[config.mk]
export PLATFORM = asap7
export DESIGN_NAME = alu_cmd_sequencer
export DESIGN_NICKNAME = d
export VERILOG_FILES = /design/src/rtl/alu_cmd_sequencer.sv
export SDC_FILE = /design/constraint.sdc
export NUM_CORES = 1
export LEC_CHECK = 0
export BUFFER_PORTS_ARGS = -buffer_cell BUFx2_ASAP7_75t_R
export CORE_MARGIN = 1.2
export CORE_UTILIZATION = 57
export CORNER = WC
export DETAILED_ROUTE_END_ITERATION = 10
export PLACE_DENSITY = 0.86
export RECOVER_POWER = 50
export SYNTH_ARGS = -nofsm -noshare
export SYNTH_HDL_FRONTEND = slang
export SYNTH_SLANG_ARGS = --single-unit
[constraint.sdc]
# times in ps, capacitances in fF
create_clock -name i_clk -period 780 [get_ports i_clk]
set_input_delay 78 -clock i_clk [delete_from_list [all_inputs] [get_ports i_clk]]
set_output_delay 78 -clock i_clk [all_outputs]
set_load 3 [all_outputs]
[src/rtl/alu_cmd_sequencer.sv]
// Command sequencer for a combinational ALU: latches operands, waits SETTLE_CYCLES, returns the result.
// Define ALU_CHECK_EN to add an internal golden model and the sticky o_mismatch output.
module alu_cmd_sequencer #(
    parameter int WIDTH         = 4,
    parameter int SETTLE_CYCLES = 1
) (
    input  logic                 i_clk,
    input  logic                 i_rst,
    input  logic                 i_cmd_valid,
    output logic                 o_cmd_ready,
    input  logic [2:0]           i_cmd_op,
    input  logic [WIDTH-1:0]     i_cmd_a,
    input  logic [WIDTH-1:0]     i_cmd_b,
    input  logic                 i_cmd_acc,
    output logic [WIDTH-1:0]     o_alu_a,
    output logic [WIDTH-1:0]     o_alu_b,
    output logic [2:0]           o_alu_s,
    input  logic [2*WIDTH-1:0]   i_alu_result,
    output logic                 o_rsp_valid,
    input  logic                 i_rsp_ready,
    output logic [2*WIDTH-1:0]   o_rsp_data,
    output logic                 o_busy
`ifdef ALU_CHECK_EN
    ,
    output logic                 o_mismatch
`endif
);

    localparam logic [3:0] CNT_LOAD = 4'(SETTLE_CYCLES - 1);

    typedef enum logic [1:0] {
        IDLE  = 2'd0,
        ISSUE = 2'd1,
        RESP  = 2'd2
    } state_t;

    state_t               state_q;
    logic [3:0]           cnt_q;
    logic [WIDTH-1:0]     acc_q;
    logic [WIDTH-1:0]     alu_a_q;
    logic [WIDTH-1:0]     alu_a_d;
    logic [WIDTH-1:0]     alu_b_q;
    logic [2:0]           alu_s_q;
    logic [2*WIDTH-1:0]   rsp_data_q;
    logic                 rsp_valid_q;
    logic                 busy_q;
    logic                 ready_q;

    // Only the low WIDTH bits of the previous result are kept; they are all operand A can use.
    assign alu_a_d = i_cmd_acc ? acc_q : i_cmd_a;

`ifdef ALU_CHECK_EN
    logic mismatch_q;

    function automatic logic [2*WIDTH-1:0] alu_golden(
        input logic [2:0]       s,
        input logic [WIDTH-1:0] a,
        input logic [WIDTH-1:0] b
    );
        logic [2*WIDTH-1:0] ax;
        logic [2*WIDTH-1:0] bx;
        ax = {{WIDTH{1'b0}}, a};
        bx = {{WIDTH{1'b0}}, b};
        case (s)
            3'b000:  alu_golden = ax;
            3'b001:  alu_golden = ax + bx;
            3'b010:  alu_golden = ax - bx;
            3'b011:  alu_golden = ax << 1;
            3'b100:  alu_golden = ax >> 1;
            3'b101:  alu_golden = (2*WIDTH)'(a > b);
            default: alu_golden = '0;
        endcase
    endfunction

    assign o_mismatch = mismatch_q;
`endif

    always_ff @(posedge i_clk or posedge i_rst) begin
        if (i_rst) begin
            state_q     <= IDLE;
            cnt_q       <= '0;
            acc_q       <= '0;
            alu_a_q     <= '0;
            alu_b_q     <= '0;
            alu_s_q     <= '0;
            rsp_data_q  <= '0;
            rsp_valid_q <= 1'b0;
            busy_q      <= 1'b0;
            ready_q     <= 1'b1;
`ifdef ALU_CHECK_EN
            mismatch_q  <= 1'b0;
`endif
        end else begin
            case (state_q)
                IDLE: begin
                    if (i_cmd_valid) begin
                        alu_a_q <= alu_a_d;
                        alu_b_q <= i_cmd_b;
                        alu_s_q <= i_cmd_op;
                        cnt_q   <= CNT_LOAD;
                        state_q <= ISSUE;
                        ready_q <= 1'b0;
                        busy_q  <= 1'b1;
                    end
                end
                ISSUE: begin
                    if (cnt_q == '0) begin
                        rsp_data_q  <= i_alu_result;
                        acc_q       <= i_alu_result[WIDTH-1:0];
                        rsp_valid_q <= 1'b1;
                        state_q     <= RESP;
`ifdef ALU_CHECK_EN
                        if (i_alu_result != alu_golden(alu_s_q, alu_a_q, alu_b_q)) begin
                            mismatch_q <= 1'b1;
                        end
`endif
                    end else begin
                        cnt_q <= cnt_q - 4'd1;
                    end
                end
                RESP: begin
                    if (i_rsp_ready) begin
                        rsp_valid_q <= 1'b0;
                        busy_q      <= 1'b0;
                        ready_q     <= 1'b1;
                        state_q     <= IDLE;
                    end
                end
                default: begin
                    rsp_valid_q <= 1'b0;
                    busy_q      <= 1'b0;
                    ready_q     <= 1'b1;
                    state_q     <= IDLE;
                end
            endcase
        end
    end

    assign o_cmd_ready = ready_q;
    assign o_alu_a     = alu_a_q;
    assign o_alu_b     = alu_b_q;
    assign o_alu_s     = alu_s_q;
    assign o_rsp_valid = rsp_valid_q;
    assign o_rsp_data  = rsp_data_q;
    assign o_busy      = busy_q;

endmodule

==> results.toml, run 1 <==
[worst_setup_path]
cp_data_required_time_ps = 833
r2r_end = "o_alu_a[3]"
cp-end-kind = "flop"
crit_chain = "AND3x2 > OA211x2 > AO21x1"
crit_fanout = 18
reg2reg_from = "state_q[1]"
rrSetupSlack_ps = 338
cp.arrival_ps = 495
reg2regPathDepth = 3
slowest_stage = "DFFASRHQNx1"
crit_path_max_incr_delay_ps = 210
cp-start-kind = "flop"
crit_type = "flop to flop"

[global_route]
grt_use_total_pct = 7.08
grt_pass1_wl_microns = 636
grt_overflow = 0
grt_pass1_vias = 1450
grt_max_degree = 19

[detailed_routing]
wl_per_cell_microns = 1.52
vias_per_cell = 5.80
drt-total-wl_microns = 393
ant_nets = 0
drc = 0
drt_iter0_drc = 21
vias = 1496
firstDrtPassIters = 3

[logic_synthesis]
synth_xor_area_share_pct = 0
syn-instance-count = 148
netlist_top_cells_area = "DFFASRHQNx1, INVx1, AND4x1"
synth_cell_types = 27
yosysSeqAreaShare_pct = 49.9
synth_area_per_cell_sq_um = 0.144
yosys.area_share.simple_pct = 19.1
synth_comb_area_leader = "simple AND/OR/NAND/NOR gates"
synth_seq_cells = 28
yosysWarnings = 1
yosys.area.top_type_share_pct = 49.9
yosysTopAreaCell = "DFFASRHQNx1"
synth_area_sq_um = 21.3
synthAdderAreaFrac_pct = 0
synth-compound-area-share_pct = 17.1

[cts]
cts.sinks = 28
ctsResizeCount = 0
htree_levels = 1
cts_tree = "done"
max-clock-path-buffers = 2
cts_setup_buffers = 0
hold_buffers = 0
clk_latency_ps = 77
clk_pin_slew_ps = 71
cts_root_buf = "BUFx2"
numCtsBuffers = 3

[layout]
final_cell_mix = "BUFx2, INVx1, DFFASRHQNx1, TIEHIx1"
nFillCells = 203
layout_commonest_cell = "BUFx2"
syn_to_final_growth_pct = 22.7
nets = 239
antenna_cells = 0
fin_util_pct = 72.7
drive_gt1_share_pct = 37.9
design_area_sq_um = 26.1

[timing]
slew_viol_final = 0
max_freq_mhz = 2260
min_period_over_period_pct = 56.6
worst_pin_slew_ps = 257
fin_skew_ps = 7.63
setup_viol = 0
rsz0062_at_grt = "false"
tns_ps = 0
hold_violations = 0
fin_crit_ps = 442
slew_headroom_pct = 19.8

[place]
gp_congestion = 0.509
placed_area_sq_um = 25.8
portBuffers = 45
dp_hpwl_microns = 317

[floorplanning]
dieWidth_microns = 8.51
core_sq_um = 35.9
dieArea_sq_um = 72.4
die_y_microns = 8.51
io_pins = 46
start_util_pct = 59.3
rows = 22

[min_path]
holdPathStages = 3
hp-class = "input pin to flop"
min_from = "i_rsp_ready"
hold_end = "state_q[1]"

[run_status]
outcome = "finished clean"

[flow_run]
maxCapViolCount = 0

[power]
leakage_nw = 225
peakVddDrop_mv = 2.04
p_per_area_mw_per_mm2 = 6370
-- worst max-delay path by stage --
stage	start	end	slack, ps	depth (start not counted)
floorplan	cnt_q[2]	cnt_q[0]	474	4
global placement	state_q[1]	o_alu_a[3]	362	3
detailed placement	state_q[1]	o_alu_a[3]	355	3
CTS	state_q[1]	o_alu_a[3]	343	3
global route	state_q[1]	o_alu_a[3]	326	3
finish	state_q[1]	o_alu_a[3]	338	3
-- sequential cells by signal, summed over array words and instances (netlist names) --
register     count
o_alu_a          4
state_q          2
cnt_q            4
acc_q            3
o_alu_s          3
o_alu_b          4
o_rsp_valid      1
o_busy           1
o_cmd_ready      1
o_rsp_data       5
-- metal layers --
metal	up-vias	GRT usage [%]	wire length, microns
M7	-	0	0
M6	0	0	0
M5	0	1.98	20
M4	27	3.37	46
M3	109	14.8	190
M2	787	14.3	136
M1	573	-	-
-- synth_stat cells --
master / number
AO32x1: 1
INVx2: 1
NAND2x2: 1
AO211x2: 1
OAI21x1: 4
DFFASRHQNx1: 28
AND3x2: 1
INVx1: 34
NAND3x1: 2
NAND2x1: 6
AND4x1: 10
OA211x2: 3
BUFx2: 3
AND2x2: 1
AND4x2: 1
OR4x1: 4
BUFx3: 4
OR2x2: 10
BUFx12f: 1
AO21x1: 6
BUFx6f: 3
NAND3x2: 1
INVx5: 1
OA21x2: 10
OR3x1: 2
AOI21x1: 8
TIEHIx1: 1
-- critical path, delay by kind of cell, from the launching register on --
family | cells | cell delay (ps)
AOI/OAI and AO/OA | 2 | 79
DFF | 1 | 210
and+or+nand+nor | 1 | 125
-- stage by stage --
step / setup slack [ps] / power, mW / hold WS, ps / instances
2_1_floorplan: 474 / 0.142 / 78.9 / 175
3_3_place_gp: 362 / 0.152 / 83.9 / 254
3_5_place_dp: 355 / 0.154 / 83.8 / 254
4_1_cts: 343 / 0.167 / 25.5 / 258
5_1_grt: 326 / 0.173 / 22.3 / 258
6_report: 338 / 0.166 / 26.8 / 258
-- power breakdown --
part           internal, mW  leakage, nW  switching, mW  total (mW)
Clock               0.00362         3.89        0.00986      0.0135
Sequential           0.0552         70.7         0.0135      0.0688
Combinational        0.0369          150         0.0471      0.0841
Total                0.0957          225         0.0705       0.166
-- cells by family (layout without fill, tap and decap cells) --
group,count (synthesis),count (layout)
buffers and inverters,47,86
other,1,28
and+or+nand+nor,39,39
AOI/OAI and AO/OA,33,33
DFF,28,28
-- final cells by class --
| cell class | instances | area [sq um] | share of cell area (%) |
|---|---|---|---|
| clock buffers | 3 | 0.219 | 0.837 |
| repair buffers | 46 | 3.35 | 12.8 |
| multi-input cells | 72 | 7.71 | 29.5 |
| clock inverters | 1 | 0.0729 | 0.279 |
| well taps | 44 | 1.28 | 4.91 |
| inverters | 36 | 1.65 | 6.31 |
| flip-flops and latches | 28 | 10.6 | 40.6 |
| tie cells | 28 | 1.22 | 4.69 |
(Power assumes the default switching activity.)
==> run 2, diff against run 1 <==
CORE_UTILIZATION = 53   (was 57)
PLACE_DENSITY = 0.81   (was 0.86)
clock period = 450 ps   (was 780 ps; I/O delays follow)
==> run 2 against run 1 <==
Net effect: count of clock-buffer cells in the layout stayed put; largest power group unchanged; worst setup slack worse by 280 ps; combinational power is 77% higher; die area is 5.4% higher; wire length is 4.1% higher.
==> results.toml, run 2 (same netlist as run 1, synthesis figures left out) <==
[timing]
min_period_over_period_pct = 86.4
hold_violations = 0
worst_slack_ps = 61.3
whs_ps = 7.77
slew_viol_final = 0
worst_pin_slew_ps = 168
setup_viol = 0
max_freq_mhz = 2570
tns_ps = 0
fin_crit_ps = 389
slew_headroom_pct = 47.5
fin_skew_ps = 8.08
rsz0062_at_grt = "false"

[power]
comb_power_share_pct = 51.4
p_switching_mw = 0.124
pwr-share-seq_pct = 40.4
power.total_mw = 0.290
peakVddDrop_mv = 3.71
power.share.clock_pct = 8.2
swShare_pct = 42.6
leakage_nw = 228
p_per_area_mw_per_mm2 = 11000
cellInternalPower_mw = 0.166

[worst_setup_path]
crit_fanout = 15
cp.arrival_ps = 443
cp-start-kind = "flop"
cp_data_required_time_ps = 504
cp-end-kind = "flop"
crit_type = "flop to flop"

[layout]
instances_no_fill = 261
design_area_sq_um = 26.3
multi_input_area_sq_um = 7.71
drive_gt1_share_pct = 38.7
ff_latch_area_sq_um = 10.6
layout_commonest_cell = "BUFx2"
nets = 242
antenna_cells = 0
syn_to_final_growth_pct = 23.8
final_cell_mix = "BUFx2, INVx1, DFFASRHQNx1, TIEHIx1"
fin_util_pct = 70.8
nFillCells = 194
largest_reg_flops = 5

[floorplanning]
dieWidth_microns = 8.74
core_sq_um = 37.2
die_y_microns = 8.74
io_pins = 46
dieArea_sq_um = 76.3
rows = 22
start_util_pct = 57.2

[min_path]
hp-class = "input pin to flop"

[global_route]
grt_overflow = 0
grt_pass1_vias = 1521
grt_pass1_wl_microns = 688
grt_max_degree = 18
grt_use_total_pct = 6.90

[place]
preCtsSetupSlack_ps = 71.5
gp_congestion = 0.530
portBuffers = 45
dp_hpwl_microns = 322
placed_area_sq_um = 25.9
dp.cells = 255

[detailed_routing]
wl_per_cell_microns = 1.57
drt-total-wl_microns = 409
vias_per_cell = 5.85
drt_iter0_drc = 21
firstDrtPassIters = 2
ant_nets = 0
vias = 1527
drc = 0

[cts]
clk_pin_slew_ps = 75
numCtsBuffers = 3
cts.sinks = 28
htree_levels = 1
cts_root_buf = "BUFx2"
cts_tree = "done"
max-clock-path-buffers = 2
clk_latency_ps = 78

[run_status]
outcome = "finished clean"

[flow_run]
maxCapViolCount = 0
==> run 2: cell count changes in the layout (fill, tap and decap cells not counted), sizes merged <==
cell,previous run,this run
BUF,49,52
==> run 2: power groups by stage <==
| stage | Clock, mW | Sequential (mW) | Combinational (mW) |
|---|---|---|---|
| finish | 0.0238 | 0.117 | 0.149 |
| global route | 0.0253 | 0.119 | 0.157 |
| CTS | 0.0236 | 0.117 | 0.150 |
| detailed placement | 0 | 0.119 | 0.149 |
| global placement | 0 | 0.118 | 0.146 |
| floorplan | 0 | 0.112 | 0.133 |
==> run 2: what timing repair did <==
item                                   CTS  global route
gates resized for setup                  0             0
setup endpoints to repair                0             0
endpoints found under the hold margin   12             0
hold buffers                             2             0
setup buffers                            0             0
==> run 2: cell type report <==
type,count,share of cell area [%]
flip-flops and latches,28,40.3
multi-input cells,72,29.3
repair buffers,49,13.6
inverters,36,6.25
well taps,44,4.87
tie cells,28,4.65
clock buffers,3,0.830
clock inverters,1,0.277
==> run 2: final timing paths <==
path / from / to / slack (ps) / cells past startpoint
setup / recovery: state_q[1] / o_alu_a[3] / 61 / 3
hold / removal: i_cmd_b[0] / o_alu_b[0] / 8 / 3
setup reg to reg: state_q[1] / o_alu_a[3] / 61 / 3
hold reg to reg: o_cmd_ready / o_cmd_ready / 80 / 1
max in group asynchronous: i_rst / o_alu_b[1] / 285 / 4
min in group asynchronous: i_rst / acc_q[1] / 15 / 3
==> run 2: layer usage <==
metal / routed length, microns / global-route usage [%]
M7: 0 / 0
M3: 209 / 14.8
M5: 24 / 2.71
M2: 136 / 13.5
M4: 39 / 2.61
M6: 0 / 0
==> run 2: critical path, stage by stage, from the launching register on <==
cell	delay (ps)
DFFASRHQNx1	171
AND3x2	112
OA211x2	55
AO21x1	25
==> run 3, diff against run 2 <==
BUFFER_PORTS_ARGS = default   (was -buffer_cell BUFx2_ASAP7_75t_R)
CORE_UTILIZATION = 45   (was 53)
DONT_BUFFER_PORTS = 1   (was default)
PLACE_DENSITY = 0.62   (was 0.81)
==> run 3 against run 2 <==
Net effect: the run now ends with slew limit unresolved; clock skew rose by 0.32 ps; worst setup slack got worse by 9.6 ps; combinational power fell by 15%; via count fell by 8.0%; maximum frequency fell by 2.4%; global-route usage fell by 1.3 points; highest routed layer unchanged; largest power group unchanged; utilization fell by 15 points; die area rose by 13%.
==> results.toml, run 3 (same netlist as run 1, synthesis figures left out) <==
[layout]
syn_to_final_growth_pct = 15.8
antenna_cells = 0
multi_input_area_sq_um = 7.71
layout_commonest_cell = "INVx1"
nets = 217
final_cell_mix = "INVx1, DFFASRHQNx1, TIEHIx1"
fin_util_pct = 55.9
largest_reg_flops = 5
nFillCells = 251
drive_gt1_share_pct = 30.7
ff_latch_area_sq_um = 10.6

[global_route]
grt_pass1_wl_microns = 641
grt_use_total_pct = 5.58
grt_overflow = 0
grt_pass1_vias = 1405
grt_max_degree = 29

[worst_setup_path]
rrSetupSlack_ps = 52
cp-start-kind = "flop"
reg2reg_from = "state_q[1]"
crit_chain = "AND3x2 > OA211x2 > BUFx2 > AO21x1"
crit_path_max_incr_delay_ps = 162
crit_type = "flop to flop"
reg2regPathDepth = 4
cp_data_required_time_ps = 504
r2r_end = "o_alu_a[3]"
cp.arrival_ps = 452
cp-end-kind = "flop"
slowest_stage = "DFFASRHQNx1"
crit_fanout = 15

[detailed_routing]
drc = 0
wl_per_cell_microns = 1.60
drt-total-wl_microns = 383
firstDrtPassIters = 2
vias_per_cell = 5.85
vias = 1405
ant_nets = 0
drt_iter0_drc = 22

[min_path]
hp-class = "input pin to flop"
hold_end = "o_alu_b[0]"
holdPathStages = 3
min_from = "i_cmd_b[0]"

[floorplanning]
dieWidth_microns = 9.28
rows = 24
start_util_pct = 48.3
core_sq_um = 44.1
die_y_microns = 9.28
io_pins = 46
dieArea_sq_um = 86.1

[place]
preCtsSetupSlack_ps = 82.1
gp_congestion = 0.523
dp_hpwl_microns = 283
portBuffers = 0

[timing]
slew_headroom_pct = -16.4
worst_pin_slew_ps = 372
rsz0062_at_grt = "false"
fin_crit_ps = 398
setup_viol = 0
fin_skew_ps = 8.40
tns_ps = 0
worst_slack_ps = 51.7
slew_viol_final = 29
hold_violations = 0
min_period_over_period_pct = 88.5
max_freq_mhz = 2510

[power]
p_per_area_mw_per_mm2 = 10800
peakVddDrop_mv = 2.09
power.total_mw = 0.266
leakage_nw = 205

[cts]
cts_setup_buffers = 0
cts_tree = "done"
clk_latency_ps = 75
htree_levels = 1
clk_pin_slew_ps = 76
cts.sinks = 28
cts_root_buf = "BUFx2"
max-clock-path-buffers = 2
numCtsBuffers = 3

[run_status]
violations = "slew limit"
outcome = "finished, violations left"

[flow_run]
maxCapViolCount = 0
run 3: timing repair:
action	4_1_cts	5_1_grt
gates resized for setup	0	0
hold buffers	21	2
hold endpoints to repair	52	1
run 3: worst max-delay path: cells and delay by family, from the launching register on:
| family | cells | cell delay (ps) |
|---|---|---|
| AOI/OAI and AO/OA | 2 | 76 |
| buffers and inverters | 1 | 26 |
| DFF | 1 | 162 |
| and+or+nand+nor | 1 | 110 |
run 3: cell type report:
class / count / area share (%)
tie: 28 / 4.97
timing repair buffer: 24 / 7.10
tap: 48 / 5.68
sequential: 28 / 43.1
inverter: 36 / 6.69
clock inverter: 1 / 0.296
multi-input combinational: 72 / 31.3
clock buffer: 3 / 0.888
run 3: metrics by stage:
step           area [sq um]  hold WS (ps)  cells
3_5_place_dp           22.7          61.6    213
3_3_place_gp           22.7          61.8    213
2_1_floorplan          22.5          56.3    175
5_1_grt                24.6          4.06    240
6_report               24.6          8.80    240
4_1_cts                24.5         0.174    238
run 3: worst max-delay path by stage:
stage                     startpoint  cells past startpoint  slack, ps          to
after floorplan             cnt_q[2]                      4        144    cnt_q[0]
after global placement    state_q[1]                      3         87  state_q[1]
after detailed placement  state_q[1]                      3         82  state_q[1]
after CTS                 state_q[1]                      3         73  o_alu_a[3]
after global routing      state_q[1]                      4         38  o_alu_a[3]
final                     state_q[1]                      4         52  o_alu_a[3]
run 3: per-layer routing:
| layer | wire length [microns] | GRT usage, % | up-vias | part of all wire [%] |
|---|---|---|---|---|
| M1 | - | - | 529 | - |
| M2 | 139 | 11.4 | 756 | 36 |
| M3 | 180 | 11.4 | 94 | 47 |
| M4 | 39 | 2.30 | 26 | 10 |
| M5 | 24 | 1.95 | 0 | 6.3 |
| M6 | 0 | 0 | 0 | 0 |
| M7 | 0 | 0 | - | 0 |
run 3: where the power goes:
part	switching [mW]	internal, mW
Clock	0.0170	0.00627
Combinational	0.0786	0.0473
Sequential	0.0208	0.0958
Total	0.116	0.149
